**src/rtl/uart_rx_pkg.sv**
```systemverilog
// ----------------------------------------------------------------------------
// uart_rx_pkg
// Shared definitions for the UART receiver: frame sequencer state encoding,
// default data width, the legal oversampling ratios and the bit counter width.
// ----------------------------------------------------------------------------
package uart_rx_pkg;

    localparam int unsigned DATA_BITS   = 8;
    localparam int unsigned BIT_CNT_W   = 4;

    localparam int unsigned PRESCALE_8  = 8;
    localparam int unsigned PRESCALE_16 = 16;
    localparam int unsigned PRESCALE_32 = 32;

    typedef enum logic [2:0] {
        ST_IDLE   = 3'd0,
        ST_START  = 3'd1,
        ST_DATA   = 3'd2,
        ST_PARITY = 3'd3,
        ST_STOP   = 3'd4,
        ST_CHECK  = 3'd5
    } rx_state_e;

endpackage : uart_rx_pkg

```
**src/rtl/uart_rx_edge_bit_cnt.sv**
```systemverilog
// ----------------------------------------------------------------------------
// uart_rx_edge_bit_cnt
// Oversample edge counter and frame bit counter for the UART receiver.
//   clk, rst    : receiver clock, async active-high reset
//   cnt_en      : current state is one that advances through a bit
//   clr         : force both counters to zero on the next edge (wins over cnt_en)
//   prescale_q  : latched oversampling ratio for the frame in flight
//   edge_cnt    : oversample index within the current bit
//   bit_cnt     : frame bit index
//   bit_end     : last oversample of the current bit
// ----------------------------------------------------------------------------
module uart_rx_edge_bit_cnt
    import uart_rx_pkg::*;
#(
    parameter int unsigned PRESCALE_W = 6
) (
    input  logic                  clk,
    input  logic                  rst,
    input  logic                  cnt_en,
    input  logic                  clr,
    input  logic [PRESCALE_W-1:0] prescale_q,
    output logic [PRESCALE_W-1:0] edge_cnt,
    output logic [BIT_CNT_W-1:0]  bit_cnt,
    output logic                  bit_end
);

    logic [PRESCALE_W-1:0] edge_q, edge_d;
    logic [BIT_CNT_W-1:0]  bit_q,  bit_d;

    assign bit_end = cnt_en && (edge_q == prescale_q - PRESCALE_W'(1));

    // Edge counter wraps at bit end and carries into the bit counter
    always_comb begin
        edge_d = edge_q;
        bit_d  = bit_q;
        if (clr) begin
            edge_d = '0;
            bit_d  = '0;
        end else if (cnt_en) begin
            if (bit_end) begin
                edge_d = '0;
                bit_d  = bit_q + BIT_CNT_W'(1);
            end else begin
                edge_d = edge_q + PRESCALE_W'(1);
            end
        end
    end

    always_ff @(posedge clk or posedge rst) begin
        if (rst) begin
            edge_q <= '0;
            bit_q  <= '0;
        end else begin
            edge_q <= edge_d;
            bit_q  <= bit_d;
        end
    end

    assign edge_cnt = edge_q;
    assign bit_cnt  = bit_q;

endmodule : uart_rx_edge_bit_cnt

```
**src/rtl/uart_rx_fsm.sv**
```systemverilog
// ----------------------------------------------------------------------------
// uart_rx_fsm
// Frame sequencer for the UART receiver: start detect, start/data/parity/stop
// bit walk, checker enables and the frame-accepted strobe.
//   clk, rst     : oversampling clock, async active-high reset
//   RX_IN        : synchronized serial line, idle high
//   PAR_EN       : parity bit present (latched at start detect)
//   prescale     : oversampling ratio 8/16/32 (latched at start detect)
//   strt_glitch  : start checker verdict, valid by start bit end
//   par_err      : parity checker result
//   stp_err      : stop checker result
//   edge_cnt     : oversample index within bit
//   bit_cnt      : frame bit index
//   dat_samp_en  : data sampler enable
//   deser_en     : deserializer shift strobe, one per data bit
//   strt_chk_en  : start checker enable
//   par_chk_en   : parity checker enable
//   stp_chk_en   : stop checker enable
//   finish       : last oversample of the current bit
//   data_valid   : one-cycle frame accepted pulse
// Outputs are decoded from state and counter registers only; RX_IN reaches
// them solely through the state register.
// ----------------------------------------------------------------------------
module uart_rx_fsm #(
    parameter int unsigned DATA_BITS  = uart_rx_pkg::DATA_BITS,
    parameter int unsigned PRESCALE_W = 6
) (
    input  logic                             clk,
    input  logic                             rst,
    input  logic                             RX_IN,
    input  logic                             PAR_EN,
    input  logic [PRESCALE_W-1:0]            prescale,
    input  logic                             strt_glitch,
    input  logic                             par_err,
    input  logic                             stp_err,
    output logic [PRESCALE_W-1:0]            edge_cnt,
    output logic [uart_rx_pkg::BIT_CNT_W-1:0] bit_cnt,
    output logic                             dat_samp_en,
    output logic                             deser_en,
    output logic                             strt_chk_en,
    output logic                             par_chk_en,
    output logic                             stp_chk_en,
    output logic                             finish,
    output logic                             data_valid
);

    import uart_rx_pkg::*;

    rx_state_e             state_q, state_d;
    logic [PRESCALE_W-1:0] prescale_q;
    logic                  par_en_q;
    logic                  cnt_en;
    logic                  cnt_clr;
    logic                  bit_end;
    logic                  start_det;

    assign cnt_en    = (state_q == ST_START) || (state_q == ST_DATA) ||
                       (state_q == ST_PARITY) || (state_q == ST_STOP);
    assign start_det = ((state_q == ST_IDLE) || (state_q == ST_CHECK)) && !RX_IN;

    // Counters restart whenever the frame leaves the bit-walking states
    assign cnt_clr   = (state_d == ST_IDLE) || (state_d == ST_CHECK);

    uart_rx_edge_bit_cnt #(
        .PRESCALE_W (PRESCALE_W)
    ) u_cnt (
        .clk        (clk),
        .rst        (rst),
        .cnt_en     (cnt_en),
        .clr        (cnt_clr),
        .prescale_q (prescale_q),
        .edge_cnt   (edge_cnt),
        .bit_cnt    (bit_cnt),
        .bit_end    (bit_end)
    );

    // Next-state logic
    always_comb begin
        state_d = state_q;
        unique case (state_q)
            ST_IDLE:   if (!RX_IN) state_d = ST_START;
            ST_START:  if (bit_end) state_d = strt_glitch ? ST_IDLE : ST_DATA;
            ST_DATA:   if (bit_end && (bit_cnt == BIT_CNT_W'(DATA_BITS)))
                           state_d = par_en_q ? ST_PARITY : ST_STOP;
            ST_PARITY: if (bit_end) state_d = ST_STOP;
            ST_STOP:   if (bit_end) state_d = ST_CHECK;
            ST_CHECK:  state_d = RX_IN ? ST_IDLE : ST_START;
            default:   state_d = ST_IDLE;
        endcase
    end

    // State register and frame configuration latched at start detect
    always_ff @(posedge clk or posedge rst) begin
        if (rst) begin
            state_q    <= ST_IDLE;
            prescale_q <= '0;
            par_en_q   <= 1'b0;
        end else begin
            state_q <= state_d;
            if (start_det) begin
                prescale_q <= prescale;
                par_en_q   <= PAR_EN;
            end
        end
    end

    assign dat_samp_en = cnt_en;
    assign strt_chk_en = (state_q == ST_START);
    assign par_chk_en  = (state_q == ST_PARITY);
    assign stp_chk_en  = (state_q == ST_STOP);
    assign finish      = bit_end;
    assign deser_en    = (state_q == ST_DATA) && bit_end;
    // Parity error only counts when the frame actually carried a parity bit
    assign data_valid  = (state_q == ST_CHECK) && !(par_en_q && par_err) && !stp_err;

endmodule : uart_rx_fsm

```
**config.mk**
```make
export PLATFORM = asap7
export DESIGN_NAME = uart_rx_fsm
export DESIGN_NICKNAME = d
export VERILOG_FILES = /design/src/rtl/uart_rx_pkg.sv /design/src/rtl/uart_rx_edge_bit_cnt.sv /design/src/rtl/uart_rx_fsm.sv
export SDC_FILE = /design/constraint.sdc
export NUM_CORES = 1
export LEC_CHECK = 0
export BUFFER_PORTS_ARGS = -buffer_cell BUFx2_ASAP7_75t_R
export CAP_MARGIN = 20
export CORE_ASPECT_RATIO = 1.4
export CORE_MARGIN = 0.75
export CORE_UTILIZATION = 45
export CORNER = WC
export CTS_BUF_LIST = BUFx2_ASAP7_75t_R BUFx4_ASAP7_75t_R BUFx8_ASAP7_75t_R
export CTS_CLUSTER_SIZE = 20
export DETAILED_ROUTE_END_ITERATION = 10
export PLACE_DENSITY = 0.77
export SLEW_MARGIN = 20
export SYNTH_ARGS = -nofsm -noshare
export SYNTH_HDL_FRONTEND = slang
export SYNTH_HIERARCHICAL = 1
export SYNTH_MINIMUM_KEEP_SIZE = 0
export SYNTH_SLANG_ARGS = --single-unit
```
**constraint.sdc**
```tcl
# times in ps, capacitances in fF
create_clock -name clk -period 980 [get_ports clk]
set_input_delay 98 -clock clk [delete_from_list [all_inputs] [get_ports clk]]
set_output_delay 98 -clock clk [all_outputs]
set_load 2 [all_outputs]
```
Word level (Yosys, flattened, before mapping). Index checks and enable logic that the tools add are counted. W data, S select, Z words.

$add $sub $neg: 3. Equal/unequal tests: 8. Mux-type cells: 15. Reductions and logical operators: 20.

Operators by type and width (number): $mux W3 (6); $mux W6 (3); $pmux W3 S6 (1); $mux W4 (3); $eq A3 B3 Y1 const B (3); $logic_and A1 B1 Y1 (7); $add A6 B1 Y6 const B (1); $eq A3 B2 Y1 const B (2); $eq A6 B6 Y1 (1); $logic_not A3 Y1 (2); $sub A6 B1 Y6 const B (1); $logic_or A1 B1 Y1 (5); $add A4 B1 Y4 const B (1); $eq A4 B4 Y1 const B (1); $reduce_bool A2 Y1 (2); $eq A3 B1 Y1 const B (1); $logic_not A1 Y1 (3); $mux W2 (1); $reduce_and A2 Y1 (1); $mux W1 (1).

Flip-flop bits (word level): 20. Input bits: 13. Word-level logic and storage cells: 51.

Depth between registers and ports, before layout. Gate-level depths: netlist of run 1.

Depth after elaboration: 12. Depth in mapped cells: 20.

Cells and area by module. Netlist of run 1, hierarchy kept.

By module, submodules not included: uart_rx_edge_bit_cnt (times used 1, cells an instance 83, area an instance 11.868 µm², seq. area each 3.791 µm²); uart_rx_fsm (times used 1, cells an instance 75, area an instance 9.564 µm², seq. area each 3.791 µm²).

Worst setup path before layout of run 1. OpenSTA, ideal clock, no wires.

Path kind: register to register. From: reg state_q[0]. To: reg u_cnt.edge_q[5], in the netlist u_cnt/edge_cnt[5]. Library setup time: 33.8 ps. Arrival time: 838.3 ps. Data required time: 946.2 ps. Slack: 107.8 ps. Cell stages (with the launch flop): 19. Path buffers: 1. Path through: DFFASRHQNx1 > INVx1 > OA21x2 > OR2x2 > INVx1 > OR4x1 > AOI21x1 > AND3x1 > INVx1 > OR4x1 > OR4x1 > NAND3x1 > OAI21x1 > BUFx2 > NOR2x1 > OR5x1 > NOR2x1 > XNOR2x2 > AND2x2.

Word-level cells in the longest chain between the ends: 11. Elaborated cells between the ends (all ways): 24. Classes of those cells: 6 x eq/ne; 9 x mux; 9 x reduce/logical.

Ends and longest elaborated chain: start: declaration (line uart_rx_fsm.sv:49) `rx_state_e state_q, state_d;`; start signal: assignment (line uart_rx_fsm.sv:99) `state_q <= state_d;`; $eq A3 B1 Y1 / $eq A3 B2 Y1 (equally long branches) (line uart_rx_fsm.sv:57) `assign cnt_en = (state_q == ST_START) || (state_q == ST_DATA) ||`; $logic_or A1 B1 Y1 (2 in series) (line uart_rx_fsm.sv:57); $logic_or A1 B1 Y1 * (line uart_rx_fsm.sv:58) `(state_q == ST_PARITY) || (state_q == ST_STOP);`; net dat_samp_en (line uart_rx_fsm.sv:38) `output logic dat_samp_en,`; $logic_and A1 B1 Y1 * (line uart_rx_edge_bit_cnt.sv:30) `assign bit_end = cnt_en && (edge_q == prescale_q - PRESCALE_W'(1));`; net finish (line uart_rx_fsm.sv:43) `output logic finish,`; $logic_and A1 B1 Y1 (line uart_rx_fsm.sv:83) `ST_DATA: if (bit_end && (bit_cnt == BIT_CNT_W'(DATA_BITS)))`; $mux W3 (line uart_rx_fsm.sv:83); $pmux W3 S6 * (line uart_rx_fsm.sv:80) `unique case (state_q)`; $eq A3 B3 Y1 / $logic_not A3 Y1 (equally long branches) (line uart_rx_fsm.sv:62) `assign cnt_clr = (state_d == ST_IDLE) || (state_d == ST_CHECK);`; $logic_or A1 B1 Y1 * (line uart_rx_fsm.sv:62); net cnt_clr (line uart_rx_fsm.sv:53) `logic cnt_clr;`; $mux W6 / $reduce_bool A2 Y1 (equally long branches); end signal: assignment (line uart_rx_edge_bit_cnt.sv:54) `edge_q <= edge_d;`; end: declaration (line uart_rx_edge_bit_cnt.sv:27) `logic [PRESCALE_W-1:0] edge_q, edge_d;`.

Mark *: on every way through the listed nets, which the timed path passes. The rest lies on a longest branch. The select of a mux whose other input is x is not followed. A chain may end at the register's enable or synchronous reset.

Worst setup path in the final report of run 1.
From: reg state_q[0]. To: reg u_cnt.edge_q[5], in the netlist u_cnt/edge_cnt[5].

Word-level cells in the longest chain between the ends: 11. Elaborated cells between the ends (all ways): 24. Classes of those cells: 6 x eq/ne; 9 x mux; 9 x reduce/logical.

Ends and longest elaborated chain (line): $eq A3 B1 Y1 / $eq A3 B2 Y1 (equally long branches) (uart_rx_fsm.sv:57, uart_rx_fsm.sv:80); $logic_or A1 B1 Y1 (2 in series) (uart_rx_fsm.sv:57); $logic_or A1 B1 Y1 (uart_rx_fsm.sv:58); $logic_and A1 B1 Y1 (uart_rx_edge_bit_cnt.sv:30); $logic_and A1 B1 Y1 (uart_rx_fsm.sv:83); $mux W3 (uart_rx_fsm.sv:83); $pmux W3 S6 * (uart_rx_fsm.sv:80); $eq A3 B3 Y1 / $logic_not A3 Y1 (equally long branches) (uart_rx_fsm.sv:62); $logic_or A1 B1 Y1 * (uart_rx_fsm.sv:62); net cnt_clr (uart_rx_fsm.sv:53); $mux W6 / $reduce_bool A2 Y1 (equally long branches).

Marked as above.

==> flow_metrics.tcl, run 1 <==
set metrics [dict create \
    setup_slack_ps 82.4 \
    row_count 30 \
    drive_above_1_share_pct 37.3 \
    wl_m3_um 183 \
    grt.overflow.total 0 \
    final_area_um2 25.8 \
    via_per_inst 5.58 \
    slew_violations 0 \
    crit_chain "INVx1 > OA21x2 > OR2x2 > INVx1 > OR4x1 > AOI21x1 > AND3x1 > INVx1 > OR4x1 > OR4x1 > NAND3x1 > OAI21x1 > NOR2x1 > OR5x1 > NOR2x1 > XNOR2x2 > AND2x2" \
    report.power.total_uw 115 \
    numCtsBuffers 3 \
    dp_hpwl_um 286 \
    ctsHtreeMaxLevel 1 \
    netlist-cell-type-count 33 \
    final_common_cell "BUFx2" \
    grt_pass1_vias 1417 \
    holdCritPathClass "input port to async pin" \
    syn_avg_cell_area_um2 0.136 \
    drt_first_pass_iters 2 \
    regArea_um2 7.58 \
    grt_pass1_wl_um 589 \
    drc 0 \
    period_minus_slack_ps 898 \
    fmax_ghz 1.11 \
    die_height_um 9.67 \
    num_vias 1474 \
    cp_slowest_stage_delay_ps 138 \
    cts_tree "built" \
    diodes 0 \
    critical_path_class "register to register" \
    slowest_stage "DFFASRHQNx1" \
    yosysWarningCount 33 \
    worst_pin_slew_ps 144 \
    synth_area_um2 21.4 \
    ant_nets 0 \
    syn_to_final_growth_pct 20.4 \
    grt_max_degree 15 \
    netlist_instances 158 \
    p_leak_uw 0.253 \
    postCtsResizedCells 0 \
    die-area_um2 70.9 \
    drt_iter0_drc 52 \
    cts_buffer_depth 2 \
    rsz0062_at_grt "false" \
    fillers 280 \
    place_congestion 0.479 \
    clkTransAtPathRegs_ps 52 \
    routed_wl_um 341 \
    pre_cts_ws_ps 94.6 \
    slew_headroom_pct 55.0 \
    m4_length_um 17 \
    core_area_um2 46.8 \
    final_cell_mix "BUFx2 (33), INVx1 (29), DFFASRHQNx1 (20), TIEHIx1 (20), NAND2x1 (13)" \
    worstPathArrival_ps 940 \
    setup_viol 0 \
    io_buffers 29 \
    fin_crit_sh_pct 91.6 \
    synth-seq-area-share_pct 35.4 \
    ir_worst_vdd_mv 2.16 \
    die_w_um 7.33 \
    critPathCaptureType "register" \
    multi_input_area_um2 11.8 \
    track_usage_pct 6.65 \
    fin_hold_ws_ps 48.3 \
    io_pins 30 \
    skew_ps 6.06 \
    wl_m2_um 125 \
    wl_per_cell_um 1.29 \
    tns_ps 0 \
    cts_setup_buffers 0 \
    max_cap_violations 0 \
    crit_required_ps 1023 \
    power_per_cell_area_nw_per_um2 4470 \
    finalNetCount 218 \
    clock-sinks 20 \
    cts_hold_buf 0 \
    root_buffer "BUFx2" \
    clk_latency_ps 68 \
    outcome "finished, final reports clean" \
    crit_path_max_fanout 8 \
    ys_ff_latch 20 \
    initial_core_util_pct 45.8 \
    hold_viol_final 0 \
    place_area_um2 25.4 \
    start_kind "register" \
]
## path summary, 6_finish.rpt
check                               from                end  slack [ps]  depth (start not counted)
setup / recovery              state_q[0]  u_cnt/edge_cnt[5]          82                         17
hold / removal                       rst         state_q[2]          48                          2
setup reg to reg              state_q[0]  u_cnt/edge_cnt[5]          82                         17
hold reg to reg            prescale_q[3]      prescale_q[3]         101                          2
max in group asynchronous            rst   u_cnt/bit_cnt[0]         885                          2
min in group clk             prescale[0]      prescale_q[0]          54                          2
## Yosys cell counts
library cell   n  area (um^2)
INVx1         29         1.27
OR4x1          6        0.612
NOR2x1         4        0.350
OA21x2        11         1.12
AND4x1         3        0.306
TIEHIx1        2       0.0875
NOR3x1         3        0.481
OR5x1          3        0.350
DFFASRHQNx1   20         7.58
AO21x1         1       0.0875
OR3x2          1        0.102
OR2x2          5        0.437
BUFx6f         4        0.583
XOR2x1         1        0.175
AO21x2         1        0.102
NAND3x1        3        0.481
OAI21x1        3        0.350
BUFx3          1       0.0875
OA31x2         4        0.875
NAND2x1       13         1.14
BUFx2          1       0.0729
AO31x2         2        0.467
AND5x1         1        0.117
AO221x1        1        0.146
OA22x2         1        0.146
XNOR2x2        7         1.12
XOR2x2         3        0.481
AND3x1         8        0.700
XNOR2x1        1        0.175
AND2x2         5        0.437
OR3x1          6        0.525
OR4x2          2        0.233
AOI21x1        2        0.233
## per-layer routing
| layer | track usage, % | vias to the layer above | share of wire, % |
|---|---|---|---|
| M7 | 0 | - | 0 |
| M6 | 0 | 0 | 0 |
| M5 | 2.44 | 0 | 4.4 |
| M4 | 1.23 | 20 | 5.0 |
| M3 | 14.5 | 67 | 54 |
| M2 | 14.0 | 793 | 37 |
| M1 | - | 594 | - |
## through the flow
| step | instances | util (%) |
|---|---|---|
| 2_1_floorplan | 176 | - |
| 3_3_place_gp | 260 | 54.3 |
| 3_5_place_dp | 260 | 54.3 |
| 4_1_cts | 264 | 55.1 |
| 5_1_grt | 264 | 55.1 |
| 6_report | 264 | 55.1 |
## power by group
group | switching [uW] | internal [uW] | leakage [uW]
Sequential | 7.82 | 27.0 | 0.0468
Clock | 5.65 | 5.15 | 0.00613
Combinational | 34.3 | 35.3 | 0.200
## cells by family after synthesis
logic type / Yosys count / share of synthesized area, %
DFF: 20 / 35.4
other: 2 / 0.408
buffers and inverters: 35 / 9.39
xor gates and xnor gates: 12 / 9.12
AOI/OAI and AO/OA: 26 / 16.5
and+or+nand+nor: 63 / 29.3
## cell type report
class | count | share of cell area [%]
timing repair buffer | 30 | 8.47
multi-input combinational | 101 | 45.5
clock buffer | 4 | 1.53
tie | 20 | 3.39
tap | 60 | 6.78
sequential | 20 | 29.4
inverter | 29 | 4.92
## critical path: cells and delay by family (launching register included)
kind	cells	cell delay, ps
AND/OR/NAND/NOR	10	469
flip-flops	1	138
AO/OA/AOI/OAI	3	116
buffers and inverters	3	100
XOR/XNOR	1	45
## registers in the layout (all words and copies together) (netlist names)
| signal | count |
|---|---|
| state_q | 3 |
| u_cnt/edge_cnt | 6 |
| par_en_q | 1 |
| u_cnt/bit_cnt | 4 |
| prescale_q | 6 |
(Power assumes the default switching activity.)
==> inputs of run 2 (changes only) <==
--- a/config.mk
+++ b/config.mk
@@ -11,7 +11,7 @@
 export CORE_MARGIN = 0.75
 export CORE_UTILIZATION = 45
 export CORNER = WC
-export CTS_BUF_LIST = BUFx2_ASAP7_75t_R BUFx4_ASAP7_75t_R BUFx8_ASAP7_75t_R
+export CTS_BUF_LIST = BUFx16f_ASAP7_75t_R
 export CTS_CLUSTER_SIZE = 20
 export DETAILED_ROUTE_END_ITERATION = 10
 export PLACE_DENSITY = 0.77
==> flow_metrics.tcl, run 2 (synthesis results as in run 1) <==
set metrics [dict create \
    crit_path_max_fanout 8 \
    drt_iter0_drc 42 \
    clk_latency_ps 50 \
    grt_pass1_wl_um 603 \
    setup_viol 0 \
    final_util_pct 56.5 \
    ant_nets 0 \
    outcome "finished, final reports clean" \
    track_usage_pct 6.91 \
    initial_core_util_pct 45.8 \
    fmax_ghz 1.11 \
    period_minus_slack_ps 898 \
    final_cell_mix "BUFx2 (30), INVx1 (29), DFFASRHQNx1 (20), TIEHIx1 (20), NAND2x1 (13)" \
    tns_ps 0 \
    postCtsResizedCells 0 \
    p_leak_uw 0.269 \
    die_w_um 7.33 \
    numCtsBuffers 3 \
    wl_m2_um 128 \
    num_vias 1474 \
    p_sw_share_pct 38.3 \
    dp_hpwl_um 286 \
    seqPwrFrac_pct 27.2 \
    cp_slowest_stage_delay_ps 123 \
    holdCritPathClass "input port to async pin" \
    fillers 275 \
    drt_first_pass_iters 4 \
    final_common_cell "BUFx2" \
    wl_m3_um 186 \
    wl_per_cell_um 1.32 \
    start_kind "register" \
    root_buffer "BUFx16f" \
    row_count 30 \
    pwr-share-clk_pct 18.5 \
    cts_hold_buf 0 \
    worst_pin_slew_ps 143 \
    core_area_um2 46.8 \
    io_buffers 29 \
    power_per_cell_area_nw_per_um2 4880 \
    grt.overflow.total 0 \
    drc 0 \
    skew_ps 2.09 \
    cts_setup_buffers 0 \
    ir_worst_vdd_mv 2.72 \
    finalNetCount 218 \
    m4_length_um 16 \
    ctsHtreeMaxLevel 1 \
    crit_required_ps 999 \
    crit_chain "INVx1 > OA21x2 > OR2x2 > INVx1 > OR4x1 > AOI21x1 > AND3x1 > INVx1 > OR4x1 > OR4x1 > NAND3x1 > OAI21x1 > NOR2x1 > OR5x1 > NOR2x1 > XNOR2x2 > AND2x2" \
    power.switching_uw 49.4 \
    routed_wl_um 348 \
    fin_crit_sh_pct 91.6 \
    critical_path_class "register to register" \
    hold_viol_final 0 \
    slew_headroom_pct 55.3 \
    cts_tree "built" \
    r2r_slack_ps 82 \
    critPathCaptureType "register" \
    grt_pass1_vias 1427 \
    io_pins 30 \
    rr_worst_depth 17 \
    pwr-share-comb_pct 54.3 \
    via_per_inst 5.58 \
    place_congestion 0.479 \
    syn_to_final_growth_pct 23.3 \
    max_cap_violations 0 \
    drive_above_1_share_pct 37.3 \
    intPower_uw 79.4 \
    r2r-start "state_q[1]" \
    diodes 0 \
    die-area_um2 70.9 \
    slew_violations 0 \
    r2r-end "u_cnt/edge_cnt[5]" \
    clkTransAtPathRegs_ps 14 \
    grt_max_degree 15 \
    clock-sinks 20 \
    slowest_stage "DFFASRHQNx1" \
    rsz0062_at_grt "false" \
    fin_hold_ws_ps 79.9 \
    worstPathArrival_ps 917 \
    die_height_um 9.67 \
    report.power.total_uw 129 \
    cts_buffer_depth 2 \
]
==> run 2: cell count changes in the layout (fill, tap and decap cells not counted) <==
cell,before,now
BUFx8,1,0
INVx2,0,1
BUFx2,33,30
BUFx16f,0,3
==> run 2: metal layers <==
metal	track usage, %	vias to the layer above	share of wire [%]
M1	-	594	-
M2	14.2	800	37
M3	14.9	59	53
M4	1.42	21	4.6
M5	3.00	0	4.9
M6	0	0	0
M7	0	-	0
==> run 2: stage by stage <==
step                      setup WS (ps)  cell area (um^2)  cells
after floorplan                     108              22.2    176
after global placement              103              25.4    260
after detailed placement           94.6              25.4    260
after CTS                          88.2              26.4    264
after global routing               43.4              26.4    264
final                              82.2              26.4    264
==> run 2: power groups by stage <==
stage | sequential (uW) | clock [uW] | combinational [uW]
floorplan | 34.2 | 0 | 62.3
global placement | 35.4 | 0 | 69.3
detailed placement | 35.5 | 0 | 69.8
CTS | 35.3 | 24.1 | 70.1
global route | 35.9 | 24.8 | 74.2
finish | 35.2 | 23.9 | 70.0
==> run 2: worst max-delay path by stage <==
stage,from,end,slack (ps),depth (start not counted)
2_1_floorplan,state_q[0],u_cnt/edge_cnt[5],108,18
3_3_place_gp,state_q[1],u_cnt/edge_cnt[5],103,17
3_5_place_dp,state_q[0],u_cnt/edge_cnt[5],95,17
4_1_cts,state_q[0],u_cnt/edge_cnt[5],88,17
5_1_grt,state_q[0],u_cnt/edge_cnt[5],43,17
6_report,state_q[1],u_cnt/edge_cnt[5],82,17
==> run 2: area by class of cell <==
| type | count | area (um^2) | share of cell area (%) |
|---|---|---|---|
| multi-input cells | 101 | 11.8 | 44.5 |
| flip-flops and latches | 20 | 7.58 | 28.7 |
| repair buffers | 30 | 2.19 | 8.27 |
| clock inverters | 1 | 0.0583 | 0.221 |
| well taps | 60 | 1.75 | 6.62 |
| clock buffers | 3 | 0.962 | 3.64 |
| tie cells | 20 | 0.875 | 3.31 |
| inverters | 29 | 1.27 | 4.80 |
==> run 2: worst max-delay path, delay by kind of cell (launching register included) <==
family	cells	cell delay, ps
simple gates	10	474
compound gates	3	117
buf+inv	3	105
flops	1	123
xor+xnor	1	45
==> inputs of run 3 (changes only) <==
--- a/config.mk
+++ b/config.mk
@@ -7,7 +7,7 @@
 export LEC_CHECK = 0
 export BUFFER_PORTS_ARGS = -buffer_cell BUFx2_ASAP7_75t_R
 export CAP_MARGIN = 20
-export CORE_ASPECT_RATIO = 1.4
+export CORE_ASPECT_RATIO = 2
 export CORE_MARGIN = 0.75
 export CORE_UTILIZATION = 45
 export CORNER = WC
==> constraint.sdc (replaced) <==
# times in ps, capacitances in fF
create_clock -name clk -period 980 [get_ports clk]
set_input_delay 98 -clock clk [delete_from_list [all_inputs] [get_ports clk]]
set_output_delay 98 -clock clk [all_outputs]
set_load 0.5 [all_outputs]
==> flow_metrics.tcl, run 3 (synthesis results as in run 1) <==
set metrics [dict create \
    outcome "finished, final reports clean" \
    routed_wl_um 369 \
    worst_pin_slew_ps 133 \
    cp_slowest_stage_delay_ps 124 \
    p_sw_share_pct 37.0 \
    io_pins 30 \
    rr_worst_depth 16 \
    clkTransAtPathRegs_ps 15 \
    r2r-start "state_q[1]" \
    pwr-share-comb_pct 53.4 \
    final_cell_mix "BUFx2 (30), INVx1 (29), DFFASRHQNx1 (20), TIEHIx1 (20), NAND2x1 (13)" \
    die_height_um 11.3 \
    grt_pass1_wl_um 609 \
    grt.overflow.total 0 \
    slew_violations 0 \
    multi_input_area_um2 11.8 \
    io_buffers 29 \
    via_per_inst 5.43 \
    place_congestion 0.491 \
    root_buffer "BUFx16f" \
    core_area_um2 45.9 \
    worstPathArrival_ps 917 \
    critical_path_class "register to register" \
    power.switching_uw 46.7 \
    m4_length_um 16 \
    intPower_uw 79.1 \
    drc 0 \
    fmax_ghz 1.11 \
    skew_ps 2.10 \
    slew_headroom_pct 58.3 \
    finalNetCount 218 \
    cts_setup_buffers 0 \
    setup_slack_ps 81.8 \
    clk_latency_ps 50 \
    rsz0062_at_grt "false" \
    row_count 35 \
    drive_above_1_share_pct 36.9 \
    setup_viol 0 \
    num_vias 1482 \
    fillers 257 \
    regArea_um2 7.58 \
    drt_first_pass_iters 3 \
    slowest_stage "DFFASRHQNx1" \
    power_per_cell_area_nw_per_um2 4730 \
    fin_crit_sh_pct 91.7 \
    final_common_cell "BUFx2" \
    wl_per_cell_um 1.35 \
    crit_path_max_fanout 8 \
    period_minus_slack_ps 898 \
    report.power.total_uw 126 \
    drt_iter0_drc 38 \
    die-area_um2 71.8 \
    p_leak_uw 0.268 \
    ant_nets 0 \
    die_w_um 6.38 \
    crit_chain "INVx1 > OA21x2 > OR2x2 > INVx1 > OR4x1 > AOI21x1 > AND3x1 > AND5x1 > OA22x2 > NAND3x1 > OAI21x1 > NOR2x1 > OR5x1 > NOR2x1 > XNOR2x2 > AND2x2" \
    seqPwrFrac_pct 27.9 \
    wl_m3_um 213 \
    critPathCaptureType "register" \
    ctsHtreeMaxLevel 1 \
    tns_ps 0 \
    dp_hpwl_um 318 \
    grt_max_degree 15 \
    hold_viol_final 0 \
    pre_cts_ws_ps 86.5 \
    max_cap_violations 0 \
    track_usage_pct 6.63 \
    syn_to_final_growth_pct 24.4 \
    numCtsBuffers 3 \
    start_kind "register" \
    wl_m2_um 118 \
    cts_buffer_depth 2 \
    ir_worst_vdd_mv 2.11 \
    r2r-end "u_cnt/edge_cnt[5]" \
    final_util_pct 58.1 \
    crit_required_ps 999 \
    clock-sinks 20 \
    holdCritPathClass "input port to async pin" \
    pwr-share-clk_pct 18.7 \
    diodes 0 \
    fin_hold_ws_ps 82.1 \
    grt_pass1_vias 1466 \
    postCtsResizedCells 0 \
    initial_core_util_pct 46.7 \
    cts_tree "built" \
    cts_hold_buf 0 \
    r2r_slack_ps 82 \
]
-- run 3: cell types whose count changed in the layout (fill, tap and decap cells not counted) --
cell,change
INVx2,-1
-- run 3: power groups by stage --
| stage | Clock, uW | Sequential, uW | Combinational (uW) |
|---|---|---|---|
| final | 23.5 | 35.2 | 67.3 |
| after global routing | 24.4 | 36.0 | 70.8 |
| after CTS | 23.5 | 35.3 | 67.6 |
| after detailed placement | 0 | 35.5 | 67.4 |
| after global placement | 0 | 35.4 | 66.8 |
| after floorplan | 0 | 34.2 | 59.7 |
-- run 3: routing by layer --
| layer | part of all wire [%] | track usage (%) | vias to the layer above |
|---|---|---|---|
| M3 | 58 | 16.4 | 60 |
| M7 | 0 | 0 | - |
| M1 | - | - | 593 |
| M6 | 0 | 0 | 0 |
| M2 | 32 | 11.2 | 803 |
| M4 | 4.3 | 1.28 | 26 |
| M5 | 6.0 | 2.86 | 0 |
-- run 3: critical path, delay by kind of cell, from the launching register on --
| kind | cells | cell delay [ps] |
|---|---|---|
| xor+xnor | 1 | 36 |
| compound gates | 4 | 173 |
| flops | 1 | 124 |
| buf+inv | 2 | 80 |
| simple gates | 9 | 450 |
-- run 3: through the flow --
| step | cell area (um^2) | cells |
|---|---|---|
| floorplan | 22.2 | 176 |
| global placement | 25.7 | 270 |
| detailed placement | 25.7 | 270 |
| CTS | 26.7 | 273 |
| global route | 26.7 | 273 |
| finish | 26.7 | 273 |
-- run 3: area by class of cell --
| class | count | area share [%] |
|---|---|---|
| tie cells | 20 | 3.28 |
| repair buffers | 30 | 8.20 |
| inverters | 29 | 4.76 |
| well taps | 70 | 7.65 |
| clock buffers | 3 | 3.61 |
| flip-flops and latches | 20 | 28.4 |
| multi-input cells | 101 | 44.1 |
-- run 3: worst max-delay path by stage --
stage                     startpoint                 to  slack (ps)  cells past startpoint
after global routing      state_q[0]  u_cnt/edge_cnt[5]          55                     16
after global placement    state_q[1]  u_cnt/edge_cnt[5]          96                     16
after CTS                 state_q[1]  u_cnt/edge_cnt[5]          84                     16
after floorplan           state_q[0]  u_cnt/edge_cnt[5]         129                     18
final                     state_q[1]  u_cnt/edge_cnt[5]          82                     16
after detailed placement  state_q[1]  u_cnt/edge_cnt[5]          86                     16
